==> src/rtl/proc_pkg.sv <==
// Opcode and FSM state definitions shared by the param_proc_core slice.
package proc_pkg;

  localparam logic [2:0] OP_MV   = 3'd0;
  localparam logic [2:0] OP_MVI  = 3'd1;
  localparam logic [2:0] OP_ADD  = 3'd2;
  localparam logic [2:0] OP_SUB  = 3'd3;
  localparam logic [2:0] OP_AND  = 3'd4;
  localparam logic [2:0] OP_OR   = 3'd5;
  localparam logic [2:0] OP_MVNZ = 3'd6;
  localparam logic [2:0] OP_ILL  = 3'd7;

  typedef enum logic [1:0] {
    ST_IDLE = 2'd0,
    ST_T1   = 2'd1,
    ST_T2   = 2'd2,
    ST_T3   = 2'd3
  } state_t;

endpackage

==> src/rtl/proc_alu.sv <==
// Combinational ALU; the op select is the low two opcode bits (add/sub/and/or are unique there).
module proc_alu
  import proc_pkg::*;
#(
  parameter int DATA_W = 8
) (
  input  logic [DATA_W-1:0] i_a,
  input  logic [DATA_W-1:0] i_b,
  input  logic [1:0]        i_op,
  output logic [DATA_W-1:0] o_y
);

  always_comb begin
    case (i_op)
      OP_ADD[1:0]: o_y = i_a + i_b;
      OP_SUB[1:0]: o_y = i_a - i_b;
      OP_AND[1:0]: o_y = i_a & i_b;
      default:     o_y = i_a | i_b;
    endcase
  end

endmodule

==> src/rtl/param_proc_core.sv <==
// Multi-cycle accumulator-bus processor: IR/A/G registers, NREGS-entry register file,
// one-hot bus mux and a four-state control FSM with Busy/Done handshake.
module param_proc_core
  import proc_pkg::*;
#(
  parameter  int DATA_W = 8,
  parameter  int NREGS  = 4,
  localparam int REG_AW = $clog2(NREGS),
  localparam int IR_W   = 3 + 2*REG_AW
) (
  input  logic                    Clk,
  input  logic                    Resetn,
  input  logic                    Run,
  input  logic [DATA_W-1:0]       DIN,
  output logic                    Busy,
  output logic                    Done,
  output logic                    Err,
  output logic                    Zflag,
  output logic [IR_W-1:0]         IR,
  output logic [DATA_W-1:0]       G,
  output logic [DATA_W-1:0]       Bus,
  output logic [NREGS*DATA_W-1:0] Rflat
);

  state_t              r_state, w_next;
  logic [IR_W-1:0]     r_ir;
  logic [DATA_W-1:0]   r_a, r_g;
  logic                r_err;
  logic [DATA_W-1:0]   w_regs [NREGS];
  logic [DATA_W-1:0]   w_bus, w_alu;
  logic [2:0]          w_op;
  logic [REG_AW-1:0]   w_rx, w_ry;
  logic                w_zero;
  logic                w_sel_din, w_sel_rx, w_sel_ry, w_sel_g;
  logic                w_ir_we, w_a_we, w_g_we, w_r_we, w_err_set, w_done;

  assign w_op   = r_ir[IR_W-1 -: 3];
  assign w_rx   = r_ir[2*REG_AW-1 -: REG_AW];
  assign w_ry   = r_ir[REG_AW-1:0];
  assign w_zero = (r_g == '0);

  always_comb begin
    w_next    = r_state;
    w_sel_din = 1'b0;
    w_sel_rx  = 1'b0;
    w_sel_ry  = 1'b0;
    w_sel_g   = 1'b0;
    w_ir_we   = 1'b0;
    w_a_we    = 1'b0;
    w_g_we    = 1'b0;
    w_r_we    = 1'b0;
    w_err_set = 1'b0;
    w_done    = 1'b0;
    case (r_state)
      ST_IDLE: begin
        if (Run) begin
          w_ir_we = 1'b1;
          w_next  = ST_T1;
        end
      end
      ST_T1: begin
        w_next = ST_IDLE;
        w_done = 1'b1;
        case (w_op)
          OP_MV: begin
            w_sel_ry = 1'b1;
            w_r_we   = 1'b1;
          end
          OP_MVI: begin
            w_sel_din = 1'b1;
            w_r_we    = 1'b1;
          end
          OP_MVNZ: begin
            w_sel_ry = 1'b1;
            w_r_we   = !w_zero;
          end
          OP_ILL: w_err_set = 1'b1;
          default: begin
            w_sel_rx = 1'b1;
            w_a_we   = 1'b1;
            w_done   = 1'b0;
            w_next   = ST_T2;
          end
        endcase
      end
      ST_T2: begin
        w_sel_ry = 1'b1;
        w_g_we   = 1'b1;
        w_next   = ST_T3;
      end
      default: begin
        w_sel_g = 1'b1;
        w_r_we  = 1'b1;
        w_done  = 1'b1;
        w_next  = ST_IDLE;
      end
    endcase
  end

  // Every register write takes its data from the bus, so one write port covers mv/mvi/mvnz/T3.
  assign w_bus = ({DATA_W{w_sel_din}} & DIN)
               | ({DATA_W{w_sel_rx}}  & w_regs[w_rx])
               | ({DATA_W{w_sel_ry}}  & w_regs[w_ry])
               | ({DATA_W{w_sel_g}}   & r_g);

  proc_alu #(.DATA_W(DATA_W)) u_alu (
    .i_a  (r_a),
    .i_b  (w_bus),
    .i_op (w_op[1:0]),
    .o_y  (w_alu)
  );

  always_ff @(posedge Clk or negedge Resetn) begin
    if (!Resetn) begin
      r_state <= ST_IDLE;
      r_ir    <= '0;
      r_a     <= '0;
      r_g     <= '0;
      r_err   <= 1'b0;
    end else begin
      r_state <= w_next;
      if (w_ir_we)   r_ir  <= DIN[IR_W-1:0];
      if (w_a_we)    r_a   <= w_bus;
      if (w_g_we)    r_g   <= w_alu;
      if (w_err_set) r_err <= 1'b1;
    end
  end

  for (genvar k = 0; k < NREGS; k++) begin : g_reg
    logic [DATA_W-1:0] r_q;
    always_ff @(posedge Clk or negedge Resetn) begin
      if (!Resetn)                               r_q <= '0;
      else if (w_r_we && (w_rx == REG_AW'(k)))  r_q <= w_bus;
    end
    assign w_regs[k]                 = r_q;
    assign Rflat[k*DATA_W +: DATA_W] = r_q;
  end

  assign Busy  = (r_state != ST_IDLE);
  assign Done  = w_done;
  assign Err   = r_err;
  assign Zflag = w_zero;
  assign IR    = r_ir;
  assign G     = r_g;
  assign Bus   = w_bus;

endmodule
==> config.mk <==
export PLATFORM = ihp-sg13g2
export DESIGN_NAME = param_proc_core
export DESIGN_NICKNAME = d
export VERILOG_FILES = /design/src/rtl/proc_pkg.sv /design/src/rtl/proc_alu.sv /design/src/rtl/param_proc_core.sv
export SDC_FILE = /design/constraint.sdc
export NUM_CORES = 1
export LEC_CHECK = 0
export BUFFER_PORTS_ARGS = -buffer_cell sg13g2_buf_4
export CAP_MARGIN = 10
export CORE_ASPECT_RATIO = 0.7
export CORE_MARGIN = 22
export CORE_UTILIZATION = 58
export CTS_BUF_LIST = sg13g2_buf_4 sg13g2_buf_8
export DETAILED_ROUTE_END_ITERATION = 6
export GPL_ROUTABILITY_DRIVEN = 0
export PLACE_DENSITY = 0.79
export SYNTH_ARGS = -nofsm -noshare
export SYNTH_HDL_FRONTEND = slang
export SYNTH_SLANG_ARGS = --single-unit
==> constraint.sdc <==
create_clock -name Clk -period 3 [get_ports Clk]
set_input_delay 0.6 -clock Clk [delete_from_list [all_inputs] [get_ports Clk]]
set_output_delay 0.6 -clock Clk [all_outputs]
set_load 0.005 [all_outputs]
==> ihp-sg13g2_excerpts/config.mk <==
# Some lines of ihp-sg13g2/config.mk
# The design's config.mk overrides what is set with ?=.
export DONT_USE_CELLS += \
sg13g2_lgcp_1 \
sg13g2_sighold \
sg13g2_slgcp_1 \
sg13g2_dfrbp_2
export IO_PLACER_V ?= Metal2
export IO_PLACER_H ?= Metal3
export MIN_ROUTING_LAYER    ?= Metal2
export MAX_ROUTING_LAYER    ?= Metal5
==> ihp-sg13g2_excerpts/tech.lef <==
# Some lines of ihp-sg13g2/lef/sg13g2_tech.lef
LAYER Metal2
  TYPE ROUTING ;
  DIRECTION VERTICAL ;
  PITCH 0.48 ;
  WIDTH 0.20 ;
END Metal2
LAYER Metal3
  TYPE ROUTING ;
  DIRECTION HORIZONTAL ;
  PITCH 0.42 ;
  WIDTH 0.20 ;
END Metal3
LAYER Metal4
  TYPE ROUTING ;
  DIRECTION VERTICAL ;
  PITCH 0.48 ;
  WIDTH 0.20 ;
END Metal4
LAYER Metal5
  TYPE ROUTING ;
  DIRECTION HORIZONTAL ;
  PITCH 0.42 ;
  WIDTH 0.20 ;
END Metal5
# Some lines of ihp-sg13g2/lef/sg13g2_stdcell.lef
SITE CoreSite
  CLASS CORE ;
  SIZE 0.48 BY 3.78 ;
END CoreSite
==> ihp-sg13g2_excerpts/setRC.tcl <==
# Some lines of ihp-sg13g2/setRC.tcl
# Resistance in kohm and capacitance in pF, per um of wire. Final timing uses extracted values instead.
set_layer_rc -layer Metal2 -resistance 2.53519E-03 -capacitance 1.69121E-04
set_layer_rc -layer Metal3 -resistance 1.54329E-03 -capacitance 1.82832E-04
set_layer_rc -layer Metal4 -resistance 6.31424E-04 -capacitance 1.66454E-04
set_layer_rc -layer Metal5 -resistance 6.84051E-04 -capacitance 8.57431E-05
set_wire_rc -signal -resistance 2.07259E-03 -capacitance 1.73072E-04
set_wire_rc -clock -resistance 2.48603E-03 -capacitance 1.44812E-04
==> ihp-sg13g2_excerpts/cells.lib <==
/* Excerpt of the cell library that the flow read, with its values unchanged. It holds, for a
   selection of cell families, the type with the most total area after synthesis of the first run.
   It also covers part of the worst setup path after layout of the first run. Delay tables are given
   for some arcs of that path. Everything else is left out. */
/* ihp-sg13g2/lib/sg13g2_stdcell_typ_1p20V_25C.lib */
library (sg13g2_stdcell_typ_1p20V_25C) {
  delay_model : table_lookup;
  capacitive_load_unit (1,pf);
  leakage_power_unit : "1pW";
  time_unit : "1ns";
  voltage_unit : "1V";
  nom_temperature : 25;
  nom_voltage : 1.2;
  operating_conditions (sg13g2_stdcell_typ_1p20V_25C) {
    process : 1;
    temperature : 25;
    voltage : 1.2;
  }
  lu_table_template (TIMING_DELAY_7x7ds1) {
    variable_1 : input_net_transition;
    variable_2 : total_output_net_capacitance;
  }
  cell (sg13g2_a21oi_1) {
    area : 9.072;
    cell_leakage_power : 114.477;
    pin (Y) {
      direction : "output";
      function : "!((A1*A2)+B1)";
    }
    pin (A1) {
      direction : "input";
      capacitance : 0.00301392;
    }
    pin (A2) {
      direction : "input";
      capacitance : 0.00304949;
    }
    pin (B1) {
      direction : "input";
      capacitance : 0.00287829;
    }
  }
  cell (sg13g2_dfrbpq_1) {
    area : 48.9888;
    cell_leakage_power : 510.516;
    pin (Q) {
      direction : "output";
      function : "IQ";
    }
    pin (CLK) {
      direction : "input";
      capacitance : 0.00276968;
    }
    pin (D) {
      direction : "input";
      capacitance : 0.00141962;
    }
    pin (RESET_B) {
      direction : "input";
      capacitance : 0.00508666;
    }
    ff (IQ,IQN) {
      clear : "RESET_B'";
      clocked_on : "CLK";
      next_state : "D";
    }
  }
  cell (sg13g2_mux4_1) {
    area : 38.1024;
    cell_leakage_power : 464.975;
    pin (X) {
      direction : "output";
      function : "(A0*(!S0*!S1))+(A1*(S0*!S1))+(A2*(!S0*S1))+(A3*(S0*S1))";
    }
    pin (A0) {
      direction : "input";
      capacitance : 0.0027824;
    }
    pin (A1) {
      direction : "input";
      capacitance : 0.00275974;
    }
    pin (A2) {
      direction : "input";
      capacitance : 0.00278105;
    }
    pin (A3) {
      direction : "input";
      capacitance : 0.00284281;
    }
    pin (S0) {
      direction : "input";
      capacitance : 0.00824878;
    }
    pin (S1) {
      direction : "input";
      capacitance : 0.00501805;
    }
  }
  cell (sg13g2_nand2_1) {
    area : 7.2576;
    cell_leakage_power : 81.2456;
    pin (Y) {
      direction : "output";
      function : "!(A*B)";
    }
    pin (A) {
      direction : "input";
      capacitance : 0.00288593;
    }
    pin (B) {
      direction : "input";
      capacitance : 0.00297812;
    }
  }
  cell (sg13g2_nand3_1) {
    area : 9.072;
    pin (Y) {
      direction : "output";
      function : "!(A*B*C)";
      timing () {
        related_pin : "C";
        timing_sense : negative_unate;
        timing_type : combinational;
        cell_fall (TIMING_DELAY_7x7ds1) {
          index_1 ("0.0186, 0.0966, 0.174, 0.3294, 0.6408, 1.263, 2.5074");
          index_2 ("0.001, 0.0234, 0.039, 0.0648, 0.108, 0.18, 0.3");
          values ( \
            "0.0571511, 0.192513, 0.285443, 0.439264, 0.696317, 1.12471, 1.839", \
            "0.0828929, 0.223763, 0.317191, 0.471129, 0.728545, 1.15743, 1.87152", \
            "0.099889, 0.250183, 0.344842, 0.499122, 0.756678, 1.18554, 1.8998", \
            "0.123249, 0.295429, 0.395541, 0.55316, 0.811579, 1.24064, 1.95658", \
            "0.153729, 0.37037, 0.482429, 0.65214, 0.919915, 1.35218, 2.06685", \
            "0.191117, 0.4857, 0.621321, 0.817591, 1.11162, 1.56554, 2.29138", \
            "0.248953, 0.650458, 0.832689, 1.07665, 1.42319, 1.93123, 2.70611" \
          );
        }
      }
    }
    pin (A) {
      direction : "input";
      capacitance : 0.00287977;
    }
    pin (B) {
      direction : "input";
      capacitance : 0.00300949;
    }
    pin (C) {
      direction : "input";
      capacitance : 0.00297917;
    }
  }
  cell (sg13g2_nor3_2) {
    area : 16.3296;
    pin (Y) {
      direction : "output";
      function : "!(A+B+C)";
      timing () {
        related_pin : "A";
        timing_sense : negative_unate;
        timing_type : combinational;
        cell_fall (TIMING_DELAY_7x7ds1) {
          index_1 ("0.0186, 0.0966, 0.174, 0.3294, 0.6408, 1.263, 2.5074");
          index_2 ("0.001, 0.0468, 0.078, 0.1296, 0.216, 0.36, 0.6");
          values ( \
            "0.0262725, 0.0810748, 0.116136, 0.173623, 0.269644, 0.42869, 0.693746", \
            "0.0566135, 0.128272, 0.165481, 0.22373, 0.319471, 0.478643, 0.74375", \
            "0.0743555, 0.164919, 0.207855, 0.270521, 0.368586, 0.527861, 0.792652", \
            "0.0987933, 0.220839, 0.274707, 0.350323, 0.459083, 0.62431, 0.890151", \
            "0.131998, 0.302776, 0.376038, 0.474456, 0.609862, 0.800712, 1.08347", \
            "0.173993, 0.417637, 0.521407, 0.656807, 0.839378, 1.0822, 1.41932", \
            "0.224347, 0.56549, 0.717142, 0.913593, 1.16654, 1.502, 1.94158" \
          );
        }
      }
    }
    pin (A) {
      direction : "input";
      capacitance : 0.00575969;
    }
    pin (B) {
      direction : "input";
      capacitance : 0.0057518;
    }
    pin (C) {
      direction : "input";
      capacitance : 0.00557185;
    }
  }
}
Cells and area after synthesis of the first run, for the excerpt's cell types:

Cells by type
* dfrbpq_1: number 58, area 2841.4 um^2
* mux4_1: number 16, area 609.6 um^2
* nand2_1: number 42, area 304.8 um^2
* a21oi_1: number 28, area 254.0 um^2
* nand3_1: number 13, area 117.9 um^2
* nor3_2: number 3, area 49.0 um^2
* types not in the excerpt (26): number 230, area 2527.2 um^2
* all cells: number 390, area 6703.9 um^2

Worst setup path after layout of the first run, arc by arc:

With extracted wires. A load is pins plus wire; the timer also models wire resistance, so a delay can differ from the table's value at that load.

* path type: register to register
* clock arrival at the launching flip-flop: 0.3278 ns

Arc by arc
* dfrbpq_1: arc CLK->Q, transitions rise->rise, input wire delay 0.0000 ns, input transition 0.0306 ns, load capacitance 0.0430 pF, cell delay 0.2815 ns, arrival at the output 0.6093 ns
* nand3b_1: arc B->Y, transitions rise->fall, input wire delay 0.0002 ns, input transition 0.1790 ns, load capacitance 0.0138 pF, cell delay 0.1901 ns, arrival at the output 0.7996 ns
* nor3_2: arc C->Y, transitions fall->rise, input wire delay 0.0002 ns, input transition 0.1498 ns, load capacitance 0.0475 pF, cell delay 0.3067 ns, arrival at the output 1.1065 ns
* a221oi_1: arc B1->Y, transitions rise->fall, input wire delay 0.0008 ns, input transition 0.3238 ns, load capacitance 0.0244 pF, cell delay 0.2822 ns, arrival at the output 1.3895 ns
* nand4_1: arc B->Y, transitions fall->rise, input wire delay 0.0005 ns, input transition 0.2176 ns, load capacitance 0.0079 pF, cell delay 0.1144 ns, arrival at the output 1.5044 ns
* buf_1: arc A->X, transitions rise->rise, input wire delay 0.0001 ns, input transition 0.0852 ns, load capacitance 0.0182 pF, cell delay 0.1288 ns, arrival at the output 1.6333 ns
* nand3_1: arc C->Y, transitions rise->fall, input wire delay 0.0001 ns, input transition 0.0823 ns, load capacitance 0.0036 pF, cell delay 0.0944 ns, arrival at the output 1.7278 ns
* a221oi_1: arc B2->Y, transitions fall->rise, input wire delay 0.0000 ns, input transition 0.0784 ns, load capacitance 0.0113 pF, cell delay 0.2217 ns, arrival at the output 1.9495 ns
* nor3_2: arc A->Y, transitions rise->fall, input wire delay 0.0001 ns, input transition 0.2042 ns, load capacitance 0.0278 pF, cell delay 0.1355 ns, arrival at the output 2.0852 ns
* a21o_1: arc A1->X, transitions fall->fall, input wire delay 0.0003 ns, input transition 0.0916 ns, load capacitance 0.0073 pF, cell delay 0.1382 ns, arrival at the output 2.2236 ns
* nor4_2: arc B->Y, transitions fall->rise, input wire delay 0.0001 ns, input transition 0.0397 ns, load capacitance 0.0133 pF, cell delay 0.1873 ns, arrival at the output 2.4110 ns
* mux2_1: arc S->X, transitions rise->fall, input wire delay 0.0001 ns, input transition 0.1707 ns, load capacitance 0.0039 pF, cell delay 0.2008 ns, arrival at the output 2.6119 ns
* a221oi_1: arc A2->Y, transitions fall->rise, input wire delay 0.0000 ns, input transition 0.0490 ns, load capacitance 0.0040 pF, cell delay 0.1570 ns, arrival at the output 2.7689 ns
* a21oi_1: arc A2->Y, transitions rise->fall, input wire delay 0.0000 ns, input transition 0.1198 ns, load capacitance 0.0058 pF, cell delay 0.1011 ns, arrival at the output 2.8700 ns

* arrival: 2.8701 ns
* data required time: 3.1986 ns
* slack: 0.3284 ns

==> parameters.txt, run 1 <==
Parameter                              Value

Final layout
  Sequential cell area ... ~2800 sq um
  Number of antenna repair diodes ... 0
  Share of post-route cells with drive strength above 1 ... between 10% and 20%
  Synthesis-to-layout area growth ... 20.62%
  Total Nets Final ... approximately 490
  Area of the multi-input gates ... ~3500 sq um
  Count of filler cells inserted in the layout ... 478

GRT
  Wire length of the first global-routing pass ... approximately 23,000 um
  Number of antenna violations at the first check in global routing ... 0
  Pin count of the biggest net entering global routing ... 17
  Residual overflow from global routing ... 0
  Number of global-route vias before repair ... between 3,000 and 4,000
  All-Layer GR Usage ... about 9.1%

Min path
  Hold path startpoint ... Err$_DFFE_PN0P_
  Hold Crit Class ... flop to flop
  Worst Hold Depth ... 2
  Hold Path Sink ... Err$_DFFE_PN0P_

Drt
  Routed wire length ... between 15,000 and 20,000 um
  DR vias/cell ... ~7
  Detailed Route Iter0 Violations ... roughly 270
  DR vias ... roughly 3,300
  ANT nets after route ... 0
  Wire length per cell ... 31.64 um
  First-pass DRT Iterations ... 4
  Post-detailed-route DRC marker count ... 0

Outcome
  Result of the run ... complete, but fails checks
  Failing checks ... max-fanout violations

Clock tree
  H-tree depth ... 4
  Clock tree sinks ... 58
  Clk pin slew, worst setup/hold paths ... around 30 ps
  Clock latency at the later pin of the worst-skew pair ... approximately 330 ps
  Post-CTS Setup Inserts ... 0
  Quantity of gates resized following cts ... 0
  Maximum root-to-sink buffer count ... 2
  Number of hold-repair buffers added at the cts stage ... 0
  Inserted Clock Buffers ... 17
  Cell chosen for the clock root ... sg13g2_buf_4
  Clock tree from TritonCTS ... done

STA
  Final setup skew ... about 6.4 ps
  Count of endpoints failing hold in the final timing report ... 0
  Max-slew headroom at the worst pin ... approximately four fifths
  Worst-margin pin slew ... between 400 and 500 ps
  Post-route fraction of the period consumed by the critical path ... 89.05%
  Pins over their fanout limit ... 1
  Shortest clock period the worst path allows after layout ... approximately 2700 ps
  Post-route setup slack ... roughly 330 ps
  Unrepaired setup endpoints after global routing ... no
  Max-slew violation count ... 0
  Final sum of negative setup slack ... 0 ps
  Highest achievable clock rate ... 0.3743 GHz
  # setup viols final ... 0

Logic synthesis
  Number of cells produced by synthesis ... 390
  Synthesized Nets ... ~400
  YS warnings ... 1
  Total of flip-flops plus latches after synthesis ... between 50 and 60
  Number of distinct library cells after synthesis ... 32
  Synthesized area per cell ... ~17 sq um
  Fraction of post-synthesis cell area in the top cell type by area ... a little over two fifths
  Cell taking the most area after synthesis ... sg13g2_dfrbpq_1
  Synthesized area ... approximately 6700 sq um
  Cell types occupying the most area after synthesis ... sg13g2_dfrbpq_1 (42%), sg13g2_mux4_1 (9.1%), sg13g2_mux2_1 (8.4%)
  Sequential fraction of the synthesis area ... between 40% and 50%

Die
  Die H ... around 130 um
  Number of rows in the core area ... 23
  Die Width ... roughly 170 um
  Tapcell count ... 0
  IO Pins ... 70
  Area of the die ... roughly 23,000 sq um
  Effective utilization at floorplan ... around 60%
  Std-Cell Core Area ... 11,140 sq um

Critical path
  Start of the worst register-to-register path ... IR[4]$_DFFE_PN0P_
  Most prevalent standard cell on the critical path ... sg13g2_a221oi_1
  Startpoint types ... flop
  Terminus of the critical flop-to-flop path ... G[5]$_DFFE_PN0P_
  Peak fanout along the critical path ... 8
  Setup slack on the worst flop-to-flop path ... between 300 and 400 ps
  Maximum single-stage delay on the critical path ... 310 ps
  Worst setup EP type ... flop
  Critical path arrival ... about 2900 ps
  Library cell contributing the largest single delay on the critical path ... sg13g2_nor3_2
  Data required, critical path ... around 3200 ps
  Cells along the critical path ... nand3b_1, nor3_2, a221oi_1, nand4_1, buf_1, nand3_1, a221oi_1, nor3_2, a21o_1, nor4_2, mux2_1, a221oi_1, a21oi_1
  Depth of the most critical reg-to-reg path ... 13
  Critical path class ... flop to flop

Placed design
  HPWL Detailed ... 12,330 um
  Total of buffers placed on input and output ports ... between 60 and 70
  Worst slack at placement ... around 350 ps

Run
  # Max-Cap Violations ... 0
==> worst max path at each step <==
stage | end | slack (ps) | startpoint
after floorplan | G[5]$_DFFE_PN0P_ | 660 | IR[5]$_DFFE_PN0P_
after global placement | G[5]$_DFFE_PN0P_ | 440 | DIN[1]
after detailed placement | G[5]$_DFFE_PN0P_ | 350 | IR[4]$_DFFE_PN0P_
after CTS | G[5]$_DFFE_PN0P_ | 340 | IR[4]$_DFFE_PN0P_
after global routing | G[5]$_DFFE_PN0P_ | 150 | IR[4]$_DFFE_PN0P_
final | G[5]$_DFFE_PN0P_ | 330 | IR[4]$_DFFE_PN0P_
==> cell usage after synthesis, drive strengths merged <==
cell type,number
nor2b,4
or2,2
or3,1
and4,4
a21o,10
xnor2,9
nor2,32
and2,10
buf,32
mux2,31
xor2,3
nand3,13
a221oi,10
nand4,7
nor4,8
o21ai,28
mux4,16
nor3,12
nand3b,1
dfrbpq,58
and3,3
inv,17
nand2,43
or4,1
a22oi,7
a21oi,28
==> worst max-delay path, delay by kind of cell (launching register included) <==
family	cells	cell delay [ps]
multiplexers	1	200
flip-flops	1	280
buffers and inverters	1	130
AO/OA/AOI/OAI	5	900
AND/OR/NAND/NOR	6	1030
==> registers in the layout, summed over array words and instances (netlist names) <==
register and flops:
r_state 2, IR 7, g.r_q 32, r_a 8, G 8, Err 1
==> stage by stage <==
step	area, sq um	util (%)	instances	hold WS [ps]
after floorplan	6704	-	390	267.0
after global placement	7662	68.77	463	276.8
after detailed placement	7662	68.77	463	276.8
after CTS	8087	72.58	486	286.1
after global routing	8087	72.58	486	320.6
final	8087	72.58	486	285.5
==> final cells by class <==
cell class / count / share of cell area, %
Multi-Input combinational cell: 283 / 42.85
Sequential cell: 58 / 35.14
Timing Repair Buffer: 105 / 15.62
Clock buffer: 17 / 4.846
Inverter: 17 / 1.144
Clock inverter: 6 / 0.4039
==> cells in the final DEF (no fill, tap or decap), types with 7 or more instances in the layout <==
cell,netlist,routed
sg13g2_buf_4,3,70
sg13g2_dfrbpq_1,58,58
sg13g2_nand2_1,42,42
sg13g2_buf_1,21,36
sg13g2_nor2_1,32,32
sg13g2_mux2_1,31,31
sg13g2_o21ai_1,28,28
sg13g2_a21oi_1,28,28
sg13g2_inv_1,17,23
sg13g2_mux4_1,16,16
sg13g2_buf_8,0,16
sg13g2_nand3_1,13,13
sg13g2_and2_1,10,10
sg13g2_a221oi_1,10,10
sg13g2_a21o_1,10,10
sg13g2_nor3_1,9,9
sg13g2_xnor2_1,9,9
sg13g2_a22oi_1,7,7
sg13g2_nand4_1,7,7
==> metal layers <==
metal | global-route usage, % | vias up | routed length [um]
Metal5 | 0 | - | 43
Metal4 | 0.2794 | 5 | 698
Metal3 | 15.49 | 103 | 7241
Metal2 | 21.38 | 1583 | 7392
Metal1 | - | 1657 | -
==> cells by family after synthesis <==
logic type	Yosys count	share of synthesized area, %
compound gates	83	12.77
xor+xnor	12	2.598
buf+inv	49	5.927
flops	58	42.38
mux	47	17.48
simple gates	141	18.84
Power of run 1 is not shown: default switching activity piles up to over one toggle a cycle in this logic, so the estimate is an artifact.
==> run 2, diff against run 1 <==
--- a/config.mk
+++ b/config.mk
@@ -8,7 +8,7 @@
 export BUFFER_PORTS_ARGS = -buffer_cell sg13g2_buf_4
 export CAP_MARGIN = 10
 export CORE_ASPECT_RATIO = 0.7
-export CORE_MARGIN = 22
+export CORE_MARGIN = 24
 export CORE_UTILIZATION = 58
 export CTS_BUF_LIST = sg13g2_buf_4 sg13g2_buf_8
 export DETAILED_ROUTE_END_ITERATION = 6
==> run 2 against run 1 <==
Cell count shrank 0.21%. Design area is essentially flat. Critical path depth shrank 1. Highest routed layer unchanged. Utilization shrank 0.065 points. The run still ends with max-fanout violations unresolved. First-iteration DRC count grew 35%. Global-route usage shrank 0.40 points. Non-clock buffer count shrank 1. Clock skew shrank 1.8 ps. Sequential share of layout area is essentially flat. Sequential cell count is the same. Wire length grew 1.6%.
==> parameters.txt, run 2 (synthesis gave the netlist of run 1 again) <==
Parameter                              Value

Outcome
  Result of the run ... complete, but fails checks
  Failing checks ... max-fanout violations

Final layout
  Number of antenna repair diodes ... 0
  Number of flip-flops in the largest register ... 32
  Synthesis-to-layout area growth ... 20.51%
  Total Nets Final ... 492
  Share of post-route cells with drive strength above 1 ... between 10% and 20%
  Most frequent cells in the layout ... sg13g2_buf_4 (70), sg13g2_dfrbpq_1 (58), sg13g2_nand2_1 (42)
  Register with the most flip-flops ... g.r_q
  Count of filler cells inserted in the layout ... around 480
  Most common cell after layout, fill and taps aside ... sg13g2_buf_4

Drt
  Detailed Route Iter0 Violations ... about 360
  First-pass DRT Iterations ... 4
  DR vias/cell ... between 6 and 7
  Wire length per cell ... between 30 and 40 um
  DR vias ... approximately 3,400
  Post-detailed-route DRC marker count ... 0
  Routed wire length ... between 15,000 and 20,000 um
  ANT nets after route ... 0

Die
  IO Pins ... 70
  Die H ... around 140 um
  Tapcell count ... 0
  Number of rows in the core area ... 23
  Std-Cell Core Area ... 11,140 sq um
  Die Width ... around 180 um
  Area of the die ... 24,350 sq um
  Effective utilization at floorplan ... around 60%

STA
  Worst-margin pin slew ... 474.4 ps
  Pins over their fanout limit ... 1
  # setup viols final ... 0
  Final setup skew ... approximately 4.6 ps
  Max-slew violation count ... 0
  Max-slew headroom at the worst pin ... slightly above 80%
  Post-route fraction of the period consumed by the critical path ... between 80 and 90%
  Unrepaired setup endpoints after global routing ... no
  Shortest clock period the worst path allows after layout ... 2700 ps
  Highest achievable clock rate ... around 0.37 GHz
  Count of endpoints failing hold in the final timing report ... 0
  Final sum of negative setup slack ... 0 ps

Clock tree
  Clock tree sinks ... a little under 60
  Quantity of gates resized following cts ... 0
  Clock tree from TritonCTS ... done
  Post-CTS Setup Inserts ... 0
  H-tree depth ... 4
  Clock latency at the later pin of the worst-skew pair ... 330 ps
  Inserted Clock Buffers ... 17
  Clk pin slew, worst setup/hold paths ... ~30 ps
  Cell chosen for the clock root ... sg13g2_buf_4
  Number of hold-repair buffers added at the cts stage ... 0
  Maximum root-to-sink buffer count ... 2

Critical path
  Critical path arrival ... between 2000 and 3000 ps
  Worst setup EP type ... flop
  Peak fanout along the critical path ... 8
  Critical path class ... flop to flop
  Startpoint types ... flop
  Data required, critical path ... around 3200 ps

GRT
  Pin count of the biggest net entering global routing ... 17
  Number of global-route vias before repair ... 3,407
  Residual overflow from global routing ... 0
  All-Layer GR Usage ... just under 9%
  Wire length of the first global-routing pass ... about 24,000 um
  Number of antenna violations at the first check in global routing ... 0

Placed design
  HPWL Detailed ... around 12,000 um
  Total of buffers placed on input and output ports ... between 60 and 70

Min path
  Hold Crit Class ... flop to flop

Run
  # Max-Cap Violations ... 0
run 2: cell count changes in the layout (fill, tap and decap cells not counted), sizes merged:
cell / change
buf: -1
run 2: worst paths after layout:
kind | start | endpoint | slack (ps) | cells past startpoint
min | Err$_DFFE_PN0P_ | Err$_DFFE_PN0P_ | 290 | 2
min reg2reg | Err$_DFFE_PN0P_ | Err$_DFFE_PN0P_ | 290 | 2
max reg2reg | IR[4]$_DFFE_PN0P_ | G[5]$_DFFE_PN0P_ | 300 | 12
min in group asynchronous | Resetn | g_reg[3].r_q[6]$_DFFE_PN0P_ | 470 | 1
max | IR[4]$_DFFE_PN0P_ | G[5]$_DFFE_PN0P_ | 300 | 12
max in group asynchronous | Resetn | G[0]$_DFFE_PN0P_ | 1760 | 4
run 2: metal layers:
metal | part of all wire [%] | up-vias | global-route usage (%) | wire [um]
Metal1 | - | 1654 | - | -
Metal2 | 48 | 1579 | 20.69 | 7559
Metal3 | 47 | 146 | 14.61 | 7314
Metal4 | 4.6 | 4 | 0.2376 | 725
Metal5 | 0.17 | - | 0 | 26
run 2: stage by stage:
stage                     std cells  worst slack (ps)  utilization (%)  hold WS, ps  instance area, sq um
final                           485             300.2            72.51        293.7                  8080
after global routing            485             48.84            72.51        339.0                  8080
after CTS                       485             293.5            72.51        303.8                  8080
after detailed placement        462             310.4            68.70        294.1                  7655
after global placement          462             432.2            68.70        275.8                  7655
after floorplan                 390             664.2                -        267.0                  6704
run 2: area by class of cell:
cell class	count	area [sq um]	share of cell area (%)
Timing Repair Buffer	104	1256	15.54
Inverter	17	92.53	1.145
Clock inverter	6	32.66	0.4042
Clock buffer	17	391.9	4.851
Sequential cell	58	2841	35.17
Multi-Input combinational cell	283	3466	42.89
run 2: critical path, cell delays in order, from the launching register on:
cell and delay (ps):
sg13g2_dfrbpq_1 280, sg13g2_nand3b_1 180, sg13g2_nor3_2 310, sg13g2_a221oi_1 280, sg13g2_buf_1 150, sg13g2_a221oi_1 220
sg13g2_a221oi_1 110, sg13g2_nor3_2 210, sg13g2_a21oi_1 160, sg13g2_nor4_2 220, sg13g2_mux2_1 210, sg13g2_a221oi_1 170
sg13g2_a21oi_1 90
Power of run 2 is left out for the same reason.
